**src/rtl/cacheline_arbiter.sv**
```systemverilog
// cacheline_arbiter
//   Shares one cacheline adaptor between the icache and the dcache. One
//   complete line transaction is granted at a time, with round-robin
//   fairness when both caches request in the same cycle. The granted command
//   is latched, so requester inputs are ignored until the adaptor completes.
//
// Ports
//   clk, rst                      clock, synchronous active-high reset
//   i_pmem_read/address           icache line read request
//   i_pmem_rdata/resp             line data and one-cycle completion to icache
//   d_pmem_read/write/address     dcache line read / write-back request
//   d_pmem_wdata                  dcache write-back data
//   d_pmem_rdata/resp             line data and one-cycle completion to dcache
//   ca_read/write/address/wdata   latched command to the adaptor
//   ca_rdata, ca_resp             adaptor read data and completion
module cacheline_arbiter #(
  parameter int ADDR_W   = 32,
  parameter int LINE_W   = 256,
  parameter int OFFSET_W = 5
) (
  input  logic              clk,
  input  logic              rst,
  input  logic              i_pmem_read,
  input  logic [ADDR_W-1:0] i_pmem_address,
  output logic [LINE_W-1:0] i_pmem_rdata,
  output logic              i_pmem_resp,
  input  logic              d_pmem_read,
  input  logic              d_pmem_write,
  input  logic [ADDR_W-1:0] d_pmem_address,
  input  logic [LINE_W-1:0] d_pmem_wdata,
  output logic [LINE_W-1:0] d_pmem_rdata,
  output logic              d_pmem_resp,
  output logic              ca_read,
  output logic              ca_write,
  output logic [ADDR_W-1:0] ca_address,
  output logic [LINE_W-1:0] ca_wdata,
  input  logic [LINE_W-1:0] ca_rdata,
  input  logic              ca_resp
);

  typedef enum logic [1:0] {
    IDLE    = 2'd0,
    SERVE_I = 2'd1,
    SERVE_D = 2'd2
  } state_e;

  localparam logic OWNER_I = 1'b0;
  localparam logic OWNER_D = 1'b1;

  state_e              state_q, state_d;
  logic                last_owner_q, last_owner_d;
  logic                op_write_q, op_write_d;
  logic [ADDR_W-1:0]   addr_q, addr_d;
  logic [LINE_W-1:0]   wdata_q, wdata_d;

  logic                i_req;
  logic                d_req;
  logic                grant_i;

  assign i_req = i_pmem_read;
  assign d_req = d_pmem_read | d_pmem_write;
  // On contention the requester that did not own the previous transaction wins.
  assign grant_i = i_req && (!d_req || (last_owner_q == OWNER_D));

  // Read data is broadcast; only the completion strobes are owner-qualified.
  assign i_pmem_rdata = ca_rdata;
  assign d_pmem_rdata = ca_rdata;
  assign ca_address   = addr_q;
  assign ca_wdata     = wdata_q;

  always_comb begin
    state_d      = state_q;
    last_owner_d = last_owner_q;
    op_write_d   = op_write_q;
    addr_d       = addr_q;
    wdata_d      = wdata_q;
    ca_read      = 1'b0;
    ca_write     = 1'b0;
    i_pmem_resp  = 1'b0;
    d_pmem_resp  = 1'b0;

    case (state_q)
      IDLE: begin
        if (grant_i) begin
          state_d      = SERVE_I;
          last_owner_d = OWNER_I;
          op_write_d   = 1'b0;
          addr_d       = {i_pmem_address[ADDR_W-1:OFFSET_W], {OFFSET_W{1'b0}}};
          wdata_d      = '0;
        end else if (d_req) begin
          state_d      = SERVE_D;
          last_owner_d = OWNER_D;
          // A simultaneous read+write is treated as the write-back.
          op_write_d   = d_pmem_write;
          addr_d       = {d_pmem_address[ADDR_W-1:OFFSET_W], {OFFSET_W{1'b0}}};
          wdata_d      = d_pmem_wdata;
        end
      end
      SERVE_I: begin
        ca_read     = 1'b1;
        i_pmem_resp = ca_resp;
        if (ca_resp) state_d = IDLE;
      end
      SERVE_D: begin
        ca_read     = ~op_write_q;
        ca_write    = op_write_q;
        d_pmem_resp = ca_resp;
        if (ca_resp) state_d = IDLE;
      end
      default: state_d = IDLE;
    endcase
  end

  always_ff @(posedge clk) begin
    if (rst) begin
      state_q      <= IDLE;
      last_owner_q <= OWNER_I;
      op_write_q   <= 1'b0;
      addr_q       <= '0;
      wdata_q      <= '0;
    end else begin
      state_q      <= state_d;
      last_owner_q <= last_owner_d;
      op_write_q   <= op_write_d;
      addr_q       <= addr_d;
      wdata_q      <= wdata_d;
    end
  end

endmodule

```
**config.mk**
```make
export PLATFORM = asap7
export DESIGN_NAME = cacheline_arbiter
export DESIGN_NICKNAME = d
export VERILOG_FILES = /design/src/rtl/cacheline_arbiter.sv
export SDC_FILE = /design/constraint.sdc
export NUM_CORES = 1
export LEC_CHECK = 0
export BUFFER_PORTS_ARGS = -buffer_cell BUFx4_ASAP7_75t_R
export CORE_AREA = 2 2 45.9 46.1
export CORNER = BC
export DETAILED_ROUTE_END_ITERATION = 12
export DIE_AREA = 0 0 47.9 48.1
export RECOVER_POWER = 25
export SLEW_MARGIN = 20
export SYNTH_ARGS = -nofsm -noshare
export SYNTH_HDL_FRONTEND = slang
export SYNTH_SLANG_ARGS = --single-unit
```
**constraint.sdc**
```tcl
# times in ps, capacitances in fF
create_clock -name clk -period 160 [get_ports clk]
set_input_delay 8 -clock clk [delete_from_list [all_inputs] [get_ports clk]]
set_output_delay 8 -clock clk [all_outputs]
set_load 1 [all_outputs]
```
# Yosys cells after proc, flatten, opt, wreduce, memory -nomap -nowiden
# Index checks and enable logic that the tools add are counted.
# word_totals
regBits	292
inputBits	582
out_inout_bits	804
wordCells	35
# op_classes
eq_ne	4
mux	16
bitwise	2
reduce_logical	8
# op_table
operator	n
$mux 256	2
$mux 32	2
$mux 1	7
$mux 2	3
$pmux 2 s2	1
$reduce_and 2->1	2
$ne 3x3->1 const B	1
$eq 2x1->1 const B	1
$eq 2x2->1 const B	1
$logic_not 2->1	1
$ne 2x1->1 const B	1
$pmux 1 s2	1
$reduce_bool 2->1	1
$reduce_or 2->1	1
$logic_and 1x1->1	1
$logic_not 1->1	1
$logic_or 1x1->1	1
$not 1->1	1
$or 1x1->1	1

# Logic depth before layout (Yosys ltp)
# Gate-level depths: netlist of the first run.
# logic_depth
word_depth	6
mapped_depth	6
mapped_depth_nobuf	3

# Least setup slack after synthesis of the first run
# No wires, ideal clock.
# synth_path
kind	flip-flop to flip-flop
startpoint	register state_q[1]
endpoint	register wdata_q[224], in the netlist ca_wdata[224]
setup_time_ps	6.9
arrival_time_ps	168.1
required_time_ps	153.1
path_slack_ps	-15.0
stages_incl_launch_ff	6
n_path_buf	2
period_less_slack_ps	175.0
cell_sequence	DFFHQNx1 -> OA211x2 -> BUFx6f -> BUFx6f -> OA211x2 -> OA21x2
# synth_between
elab_chain_cells	2
# synth_rtl
element	line	source
from (decl)	50	state_e state_q, state_d;
from (signal assigned)	122	state_q <= state_d;
$logic_not 2->1	82	case (state_q)
$reduce_and 2->1 (no source line)	--	
to (signal assigned)	126	wdata_q <= wdata_d;
to (decl)	54	logic [LINE_W-1:0] wdata_q, wdata_d;
# Every way passes these cells.
# A chain may end at the register's enable or synchronous reset.

# Worst setup path after layout of the first run
# layout_path
startpoint	register state_q[1]
endpoint	register wdata_q[11], in the netlist ca_wdata[11]
# Same word-level chain as after synthesis.

==> flow_metrics.env, run 1 <==
export IMPL_vias_per_cell=7.163
export IMPL_period_needed_ps=201.5
export IMPL_die_height_um=48.10
export IMPL_clock_path_buffers=3
export IMPL_num_antenna_cells=0
export IMPL_place_hpwl_mm=12.44
export IMPL_clock_skew_ps=5.277
export IMPL_timing_final_max_slew_violations=0
export IMPL_area_growth_pct=49.21
export IMPL_critPathLaunch="state_q[1]$_SDFFE_PP0P_"
export IMPL_pre_cts_slack_ps=-32.96
export IMPL_routabilityCongestion=0.5882
export IMPL_start_util=0.1296
export IMPL_fp_row_count=162
export IMPL_drive_above_1_share=0.8020
export IMPL_maxSlewHeadroom=0.7262
export IMPL_drt_pass1_iterations=4
export IMPL_worst_pin_slew_ps=87.63
export IMPL_rr_startpoint="state_q[1]$_SDFFE_PP0P_"
export IMPL_swShare=0.2849
export IMPL_hold_viol=0
export IMPL_power_mw=10.38
export IMPL_final_seq_area_um2=83.73
export IMPL_post_drt_wl_per_cell_um=4.620
export IMPL_clock_latency_ps=65
export IMPL_status="complete, but fails checks"
export IMPL_switchingPower_mw=2.957
export IMPL_cp_required_ps=219
export IMPL_setup_tns_final_ps=-9662
export IMPL_setup_ws_ps=-41.47
export IMPL_drt_initial_drc_count=513
export IMPL_die_area_um2=2304
export IMPL_grt_overflow=0
export IMPL_rsz0062_at_grt="yes"
export IMPL_hold_path_class="primary input to flop"
export IMPL_yosysSeqAreaShare=0.3366
export IMPL_grt_pass1_wl_mm=19.57
export IMPL_numPortBuffers=602
export IMPL_combPwrFrac=0.400
export IMPL_crit_path_end_kind="flop"
export IMPL_failed_checks="setup timing"
export IMPL_coreArea_um2=1918
export IMPL_cts_buffers=21
export IMPL_gr_usage_all_layers=0.07645
export IMPL_synth_warnings=1
export IMPL_p_int_mw=7.422
export IMPL_max_cap_violations=0
export IMPL_critPathKind="flop to flop"
export IMPL_drc=0
export IMPL_cts_tree="built"
export IMPL_peakVddDrop_mv=10.88
export IMPL_max_clock_freq_mhz=4963
export IMPL_grt_max_degree=43
export IMPL_die_w_um=47.90
export IMPL_synth_area_um2=248.6
export IMPL_num_io_pins=1386
export IMPL_synthCells=2184
export IMPL_final_period_utilization=1.259
export IMPL_mostFrequentLayoutCells="BUFx2 (676), OA21x2 (545), BUFx4 (521), OA211x2 (285), DFFHQNx1 (285)"
export IMPL_ys_types=15
export IMPL_cts_sinks=287
export IMPL_dpl_instance_area_um2=283.9
export IMPL_setup_viol=290
export IMPL_crit_fanout=7
export IMPL_multi_input_area_um2=98.79
export IMPL_fill_cells=7551
export IMPL_pwr_share_clk=0.293
export IMPL_htreeDepth=1
export IMPL_layout_nets=3600
export IMPL_cts_root_buf="BUFx16f"
export IMPL_synth_avg_cell_area_um2=0.1138
export IMPL_synth_seq_cells=287
export IMPL_p_leak_nw=257.7
export IMPL_p_seq_frac=0.307
export IMPL_arrival_ps=261
export IMPL_min_from="i_pmem_address[23]"
export IMPL_powerDensity_nw_per_um2=27980
export IMPL_ant_nets=0
export IMPL_num_vias=24620
export IMPL_routed_wl_mm=15.88
export IMPL_grt_pass1_vias=20720
export IMPL_crit_path_start_kind="flop"
export IMPL_final_common_cell="BUFx2"
export IMPL_path_clk_slew_ps=13
export IMPL_fin_area_um2=370.9
## metal layers
layer,wire [um],vias up,global-route usage
M1,-,8432,-
M2,4956,12700,0.1352
M3,5309,2107,0.1075
M4,3243,978,0.08014
M5,1725,383,0.04810
M6,639,22,0.02985
M7,6,-,0.0001912
## per-stage QoR
stage	hold slack [ps]	cells	utilization
after floorplan	24.16	2188	-
after global placement	16.03	2615	0.1480
after detailed placement	16.03	2615	0.1480
after CTS	-37.31	3279	0.1847
after global routing	0.05687	3437	0.1934
final	6.181	3437	0.1934
## cell type report
type,count,share of cell area
multi-input combinational,896,0.2663
tie,5,0.0005896
inverter,290,0.03475
clock inverter,12,0.006289
tap,406,0.03192
clock buffer,24,0.02453
sequential,287,0.2257
timing repair buffer,1517,0.4099
## repair_timing
item                                    CTS  global route
endpoints found under the setup margin  368           291
hold buffers                            547           127
gates resized for setup                 305            94
endpoints found under the hold margin   287            77
gates cloned                             44            19
setup buffers                            38            23
pin swaps                                54            26
## sequential cells by signal (all words and copies together), names as in the netlist
name and flops:
state_q 2, ca_address 27, op_write_q 1, ca_wdata 256, last_owner_q 1
## final timing paths
| check | to | slack, ps | cells after the start |
|---|---|---|---|
| setup / recovery | ca_wdata[11]$_SDFFE_PP0P_ | -41 | 9 |
| hold / removal | ca_address[23]$_SDFFE_PP0P_ | 6 | 5 |
| setup reg to reg | ca_wdata[11]$_SDFFE_PP0P_ | -41 | 9 |
| hold reg to reg | ca_wdata[160]$_SDFFE_PP0P_ | 57 | 3 |
## cell usage after synthesis
cell	number	area share
BUFx2	681	0.20
OA21x2	545	0.22
INVx1	290	0.051
DFFHQNx1	287	0.34
OA211x2	285	0.13
AND3x1	33	0.012
BUFx6f	29	0.017
OA31x2	27	0.024
AND2x2	1	0.00035
AO21x1	1	0.00035
AO32x1	1	0.00047
NAND2x1	1	0.00035
NOR3x1	1	0.00065
OAI21x1	1	0.00047
TIELOx1	1	0.00018
## power groups by stage
| stage | combinational (mW) | clock, mW | sequential, mW |
|---|---|---|---|
| detailed placement | 2.92 | 0 | 3.27 |
| CTS | 3.85 | 3.10 | 3.19 |
| finish | 4.15 | 3.04 | 3.19 |
| floorplan | 2.07 | 0 | 3.26 |
| global route | 4.32 | 3.17 | 3.20 |
| global placement | 2.91 | 0 | 3.28 |
## cells by family (layout without fill, tap and decap cells)
group                  count (synthesis)  count (layout)  synth area share
flip-flops                           287             287            0.3366
AO/OA/AOI/OAI                        860             860            0.3825
other                                  1               5         0.0001759
buffers and inverters               1000            1843            0.2677
AND/OR/NAND/NOR                       36              36           0.01296
## worst max-delay path, cell delays in order, from the launching register on
cell	delay [ps]
DFFHQNx2	44
BUFx6f	16
BUFx6f	13
NAND2x2	14
BUFx12f	17
BUFx6f	14
BUFx12f	13
BUFx12f	18
OA21x2	17
OA21x2	15
Note: power is estimated with default switching activity, not from simulation.
==> run 2, diff against run 1 <==
--- a/config.mk
+++ b/config.mk
@@ -8,9 +8,11 @@
 export BUFFER_PORTS_ARGS = -buffer_cell BUFx4_ASAP7_75t_R
 export CORE_AREA = 2 2 45.9 46.1
 export CORNER = BC
+export CTS_CLUSTER_SIZE = 12
 export DETAILED_ROUTE_END_ITERATION = 12
 export DIE_AREA = 0 0 47.9 48.1
 export RECOVER_POWER = 25
+export SKIP_CTS_REPAIR_TIMING = 1
 export SLEW_MARGIN = 20
 export SYNTH_ARGS = -nofsm -noshare
 export SYNTH_HDL_FRONTEND = slang
==> run 2 against run 1 <==
  * The flow finishes with violations (hold timing, setup timing)
  * First-iteration DRC count is 9.4% lower
  * Total power is 2.1% higher
  * Critical path depth is 3 lower
  * Wire length is 3.6% lower
  * Register-to-register slack hardly changed
  * Core utilization is 1.2 points lower
  * Sequential share of layout area is 1.4 points higher
  * Flip-flop and latch count stayed put
  * Clock power is 27% higher
  * Combinational power is 14% lower
  * Largest cell class unchanged
==> flow_metrics.env, run 2 (same netlist as run 1, synthesis figures left out) <==
export IMPL_cts_root_buf="BUFx16f"
export IMPL_maxSlewHeadroom=0.7582
export IMPL_powerDensity_nw_per_um2=30420
export IMPL_place_hpwl_mm=12.44
export IMPL_die_area_um2=2304
export IMPL_p_leak_nw=239.7
export IMPL_grt_max_degree=43
export IMPL_drt_initial_drc_count=465
export IMPL_grt_overflow=0
export IMPL_failed_checks="hold timing, setup timing"
export IMPL_arrival_ps=267
export IMPL_num_vias=23350
export IMPL_vias_per_cell=7.175
export IMPL_routabilityCongestion=0.5882
export IMPL_clock_path_buffers=3
export IMPL_final_common_cell="BUFx4"
export IMPL_setup_viol=291
export IMPL_drc=0
export IMPL_drt_pass1_iterations=5
export IMPL_power_mw=10.60
export IMPL_combPwrFrac=0.336
export IMPL_clock_latency_ps=72
export IMPL_crit_fanout=13
export IMPL_timing_hold_ws_ps=-25.35
export IMPL_max_clock_freq_mhz=4946
export IMPL_htreeDepth=1
export IMPL_num_antenna_cells=0
export IMPL_start_util=0.1296
export IMPL_cp_required_ps=225
export IMPL_fill_cells=7602
export IMPL_largest_reg_flops=256
export IMPL_crit_path_start_kind="flop"
export IMPL_post_drt_wl_per_cell_um=4.704
export IMPL_die_height_um=48.10
export IMPL_setup_ws_ps=-42.18
export IMPL_max_cap_violations=0
export IMPL_critPathKind="flop to flop"
export IMPL_multi_input_area_um2=98.66
export IMPL_cts_sinks=287
export IMPL_cts_tree="built"
export IMPL_numPortBuffers=602
export IMPL_p_seq_frac=0.301
export IMPL_grt_pass1_vias=17480
export IMPL_timing_final_max_slew_violations=0
export IMPL_hold_viol=116
export IMPL_peakVddDrop_mv=11.32
export IMPL_swShare=0.2593
export IMPL_cts_buffers=28
export IMPL_worst_pin_slew_ps=77.36
export IMPL_pwr_share_clk=0.363
export IMPL_mostFrequentLayoutCells="BUFx4 (603), BUFx2 (555), OA21x2 (545), INVx1 (286)"
export IMPL_layout_nets=3417
export IMPL_grt_pass1_wl_mm=18.12
export IMPL_crit_path_end_kind="flop"
export IMPL_drive_above_1_share=0.7865
export IMPL_hold_path_class="primary input to flop"
export IMPL_path_clk_slew_ps=11
export IMPL_num_io_pins=1386
export IMPL_switchingPower_mw=2.749
export IMPL_rsz0062_at_grt="yes"
export IMPL_period_needed_ps=202.2
export IMPL_coreArea_um2=1918
export IMPL_clock_skew_ps=7.151
export IMPL_final_period_utilization=1.264
export IMPL_p_int_mw=7.853
export IMPL_gr_usage_all_layers=0.07215
export IMPL_setup_tns_final_ps=-8321
export IMPL_final_seq_area_um2=83.73
export IMPL_ant_nets=0
export IMPL_fp_row_count=162
export IMPL_status="complete, but fails checks"
export IMPL_final_util=0.1817
export IMPL_die_w_um=47.90
export IMPL_area_growth_pct=40.21
export IMPL_routed_wl_mm=15.31
run 2: changes by cell type in the layout (fill, tap and decap cells not counted), moves of 3 or more:
cell / previous run / this run
INVx1: 280 / 286
INVx3: 5 / 2
BUFx12f: 70 / 28
BUFx4: 521 / 603
BUFx2: 676 / 555
INVx6: 3 / 0
BUFx6f: 121 / 90
BUFx24: 18 / 27
INVx2: 7 / 1
BUFx4f: 78 / 6
run 2: per-layer routing:
metal / up-vias / routed length, um / global-route usage
M2: 11970 / 4735 / 0.1227
M3: 1958 / 4840 / 0.09142
M1: 8066 / - / -
M6: 22 / 636 / 0.02941
M7: - / 6 / 0.0001912
M5: 367 / 1800 / 0.05152
M4: 967 / 3287 / 0.08745
run 2: area by class of cell:
type                       instances  area share
sequential                       287      0.2402
inverter                         290     0.03673
multi-input combinational        896      0.2831
timing repair buffer            1327      0.3651
tie                                5   0.0006274
clock buffer                      43     0.04028
tap                              406     0.03397
run 2: worst max-delay path: stages, from the launching register on:
cell and delay [ps]:
DFFHQNx2 43, OA211x2 39, BUFx12f 20, BUFx6f 22, BUFx12f 12, OA211x2 28, OA21x2 17
run 2: path summary, 6_finish.rpt:
kind	startpoint	to	slack (ps)	depth (start not counted)
min reg2reg	ca_wdata[160]$_SDFFE_PP0P_	ca_wdata[160]$_SDFFE_PP0P_	57	3
max reg2reg	state_q[1]$_SDFFE_PP0P_	ca_wdata[26]$_SDFFE_PP0P_	-42	6
min	d_pmem_address[28]	ca_address[28]$_SDFFE_PP0P_	-25	3
max	state_q[1]$_SDFFE_PP0P_	ca_wdata[26]$_SDFFE_PP0P_	-42	6
run 2: power by group through the flow:
stage	logic [mW]	registers, mW	clock network (mW)
floorplan	2.07	3.26	0
global placement	2.91	3.28	0
detailed placement	2.92	3.27	0
CTS	2.92	3.19	3.95
global route	3.73	3.20	4.01
finish	3.56	3.20	3.85
run 2: per-stage QoR:
stage	std cells	instance area [um^2]	setup slack (ps)
after floorplan	2188	248.9	-13.56
final	3254	348.6	-42.18
after global routing	3254	348.6	-48.20
after CTS	2658	297.9	-62.83
after detailed placement	2615	283.9	-32.96
after global placement	2615	283.9	-33.20
==> run 3, diff against run 2 <==
--- a/config.mk
+++ b/config.mk
@@ -12,7 +12,6 @@
 export DETAILED_ROUTE_END_ITERATION = 12
 export DIE_AREA = 0 0 47.9 48.1
 export RECOVER_POWER = 25
-export SKIP_CTS_REPAIR_TIMING = 1
 export SLEW_MARGIN = 20
 export SYNTH_ARGS = -nofsm -noshare
 export SYNTH_HDL_FRONTEND = slang
==> run 3 against run 2 <==
  * The flow finishes with violations (setup timing)
  * Non-clock buffer count grew 298
  * Worst setup slack lost 0.46 ps
  * Global-route usage grew 0.34 points
  * Total power up 4.3%
  * Critical path depth rose by 3
  * Wire length up 3.3%
  * Sequential share of layout area down 1.8 points
  * Final area grew 8.3%
  * Fmax down 0.23%
  * Critical path type unchanged
  * Largest cell class unchanged
==> flow_metrics.env, run 3 (same netlist as run 1, synthesis figures left out) <==
export IMPL_status="complete, but fails checks"
export IMPL_failed_checks="setup timing"
export IMPL_crit_fanout=6
export IMPL_setup_ws_ps=-42.64
export IMPL_combPwrFrac=0.363
export IMPL_clock_skew_ps=6.895
export IMPL_area_growth_pct=51.90
export IMPL_grt_pass1_wl_mm=19.34
export IMPL_post_place_cells=2615
export IMPL_arrival_ps=267
export IMPL_coreArea_um2=1918
export IMPL_htreeDepth=1
export IMPL_grt_overflow=0
export IMPL_timing_final_max_slew_violations=0
export IMPL_cts_tree="built"
export IMPL_cts_root_buf="BUFx16f"
export IMPL_p_seq_frac=0.289
export IMPL_rsz0062_at_grt="yes"
export IMPL_stdcell_count=3552
export IMPL_mostFrequentLayoutCells="BUFx2 (815), OA21x2 (545), BUFx4 (520), OA211x2 (285), DFFHQNx1 (285)"
export IMPL_layout_nets=3715
export IMPL_drt_initial_drc_count=437
export IMPL_num_antenna_cells=0
export IMPL_drive_above_1_share=0.8115
export IMPL_place_hpwl_mm=12.44
export IMPL_swShare=0.2607
export IMPL_maxSlewHeadroom=0.7556
export IMPL_fill_cells=7448
export IMPL_drc=0
export IMPL_worst_pin_slew_ps=78.19
export IMPL_p_leak_nw=262.1
export IMPL_routabilityCongestion=0.5882
export IMPL_num_vias=24940
export IMPL_start_util=0.1296
export IMPL_peakVddDrop_mv=11.52
export IMPL_final_common_cell="BUFx2"
export IMPL_numPortBuffers=602
export IMPL_highest_signal_layer="M7"
export IMPL_die_area_um2=2304
export IMPL_switchingPower_mw=2.883
export IMPL_grt_max_degree=43
export IMPL_cts_sinks=287
export IMPL_cp_required_ps=224
export IMPL_clock_path_buffers=3
export IMPL_drt_m2_wl_mm=4.867
export IMPL_routed_wl_mm=15.81
export IMPL_gr_usage_all_layers=0.07556
export IMPL_die_w_um=47.90
export IMPL_powerDensity_nw_per_um2=29280
export IMPL_wl_m4_mm=3.357
export IMPL_final_period_utilization=1.266
export IMPL_m3_length_mm=5.231
export IMPL_setup_viol=290
export IMPL_path_clk_slew_ps=11
export IMPL_crit_path_start_kind="flop"
export IMPL_p_int_mw=8.175
export IMPL_cts_buffers=28
export IMPL_period_needed_ps=202.6
export IMPL_critPathKind="flop to flop"
export IMPL_grt_pass1_vias=20580
export IMPL_hold_path_class="primary input to flop"
export IMPL_max_clock_freq_mhz=4935
export IMPL_post_drt_wl_per_cell_um=4.451
export IMPL_num_io_pins=1386
export IMPL_crit_path_end_kind="flop"
export IMPL_vias_per_cell=7.022
export IMPL_power_mw=11.06
export IMPL_die_height_um=48.10
export IMPL_pwr_share_clk=0.348
export IMPL_largest_reg_flops=256
export IMPL_clock_latency_ps=67
export IMPL_hold_viol=0
export IMPL_fp_row_count=162
export IMPL_final_util=0.1969
export IMPL_drt_pass1_iterations=4
export IMPL_max_cap_violations=0
export IMPL_ant_nets=0
## run 3: worst max-delay path, stage by stage (launching register included)
cell and delay (ps):
DFFHQNx2 43, BUFx6f 16, BUFx6f 14, NAND2x2 12, BUFx6f 17, BUFx12f 20
BUFx12f 15, BUFx12f 13, OA21x2 16, OA31x2 18
## run 3: path summary, 6_finish.rpt
kind	to	from	slack (ps)	cells after the start
setup / recovery	ca_address[12]$_SDFFE_PP0P_	state_q[1]$_SDFFE_PP0P_	-43	9
hold reg to reg	ca_wdata[160]$_SDFFE_PP0P_	ca_wdata[160]$_SDFFE_PP0P_	57	3
setup reg to reg	ca_address[12]$_SDFFE_PP0P_	state_q[1]$_SDFFE_PP0P_	-43	9
hold / removal	ca_address[27]$_SDFFE_PP0P_	i_pmem_address[27]	3	5
## run 3: layer usage
layer,GRT usage,vias to the layer above
M1,-,8662
M7,0.0001912,-
M5,0.04745,369
M6,0.02967,24
M3,0.1041,2172
M4,0.08250,983
M2,0.1332,12730
## run 3: power by group through the flow
stage / registers [mW] / clock network, mW / logic [mW]
6_report: 3.20 / 3.84 / 4.01
3_3_place_gp: 3.28 / 0 / 2.91
5_1_grt: 3.21 / 4.00 / 4.19
4_1_cts: 3.20 / 3.95 / 3.65
3_5_place_dp: 3.27 / 0 / 2.92
2_1_floorplan: 3.26 / 0 / 2.07
## run 3: area by class of cell
| class | instances | area, um^2 | area share |
|---|---|---|---|
| clock buffer | 43 | 14.04 | 0.03718 |
| inverter | 290 | 13.01 | 0.03444 |
| multi-input combinational | 896 | 98.68 | 0.2613 |
| sequential | 287 | 83.73 | 0.2217 |
| tap | 406 | 11.84 | 0.03135 |
| tie | 5 | 0.2187 | 0.0005791 |
| timing repair buffer | 1625 | 156.1 | 0.4134 |
## run 3: stage by stage
stage               area [um^2]  setup slack (ps)  TNS [ps]  hold slack [ps]
floorplan                 248.9            -13.56     -2942            24.16
global placement          283.9            -33.20     -6103            16.03
detailed placement        283.9            -32.96     -6352            16.03
global route              377.6            -51.76    -11394          -0.1001
CTS                       351.2            -45.00    -10215           -48.78
finish                    377.6            -42.64     -9105            2.641
## run 3: timing repair
item	4_1_cts	5_1_grt
hold buffers	544	260
resized for setup	237	87
pin swaps	46	32
setup endpoints to repair	482	298
endpoints found under the hold margin	287	181
cloned	27	17
setup buffers	30	19
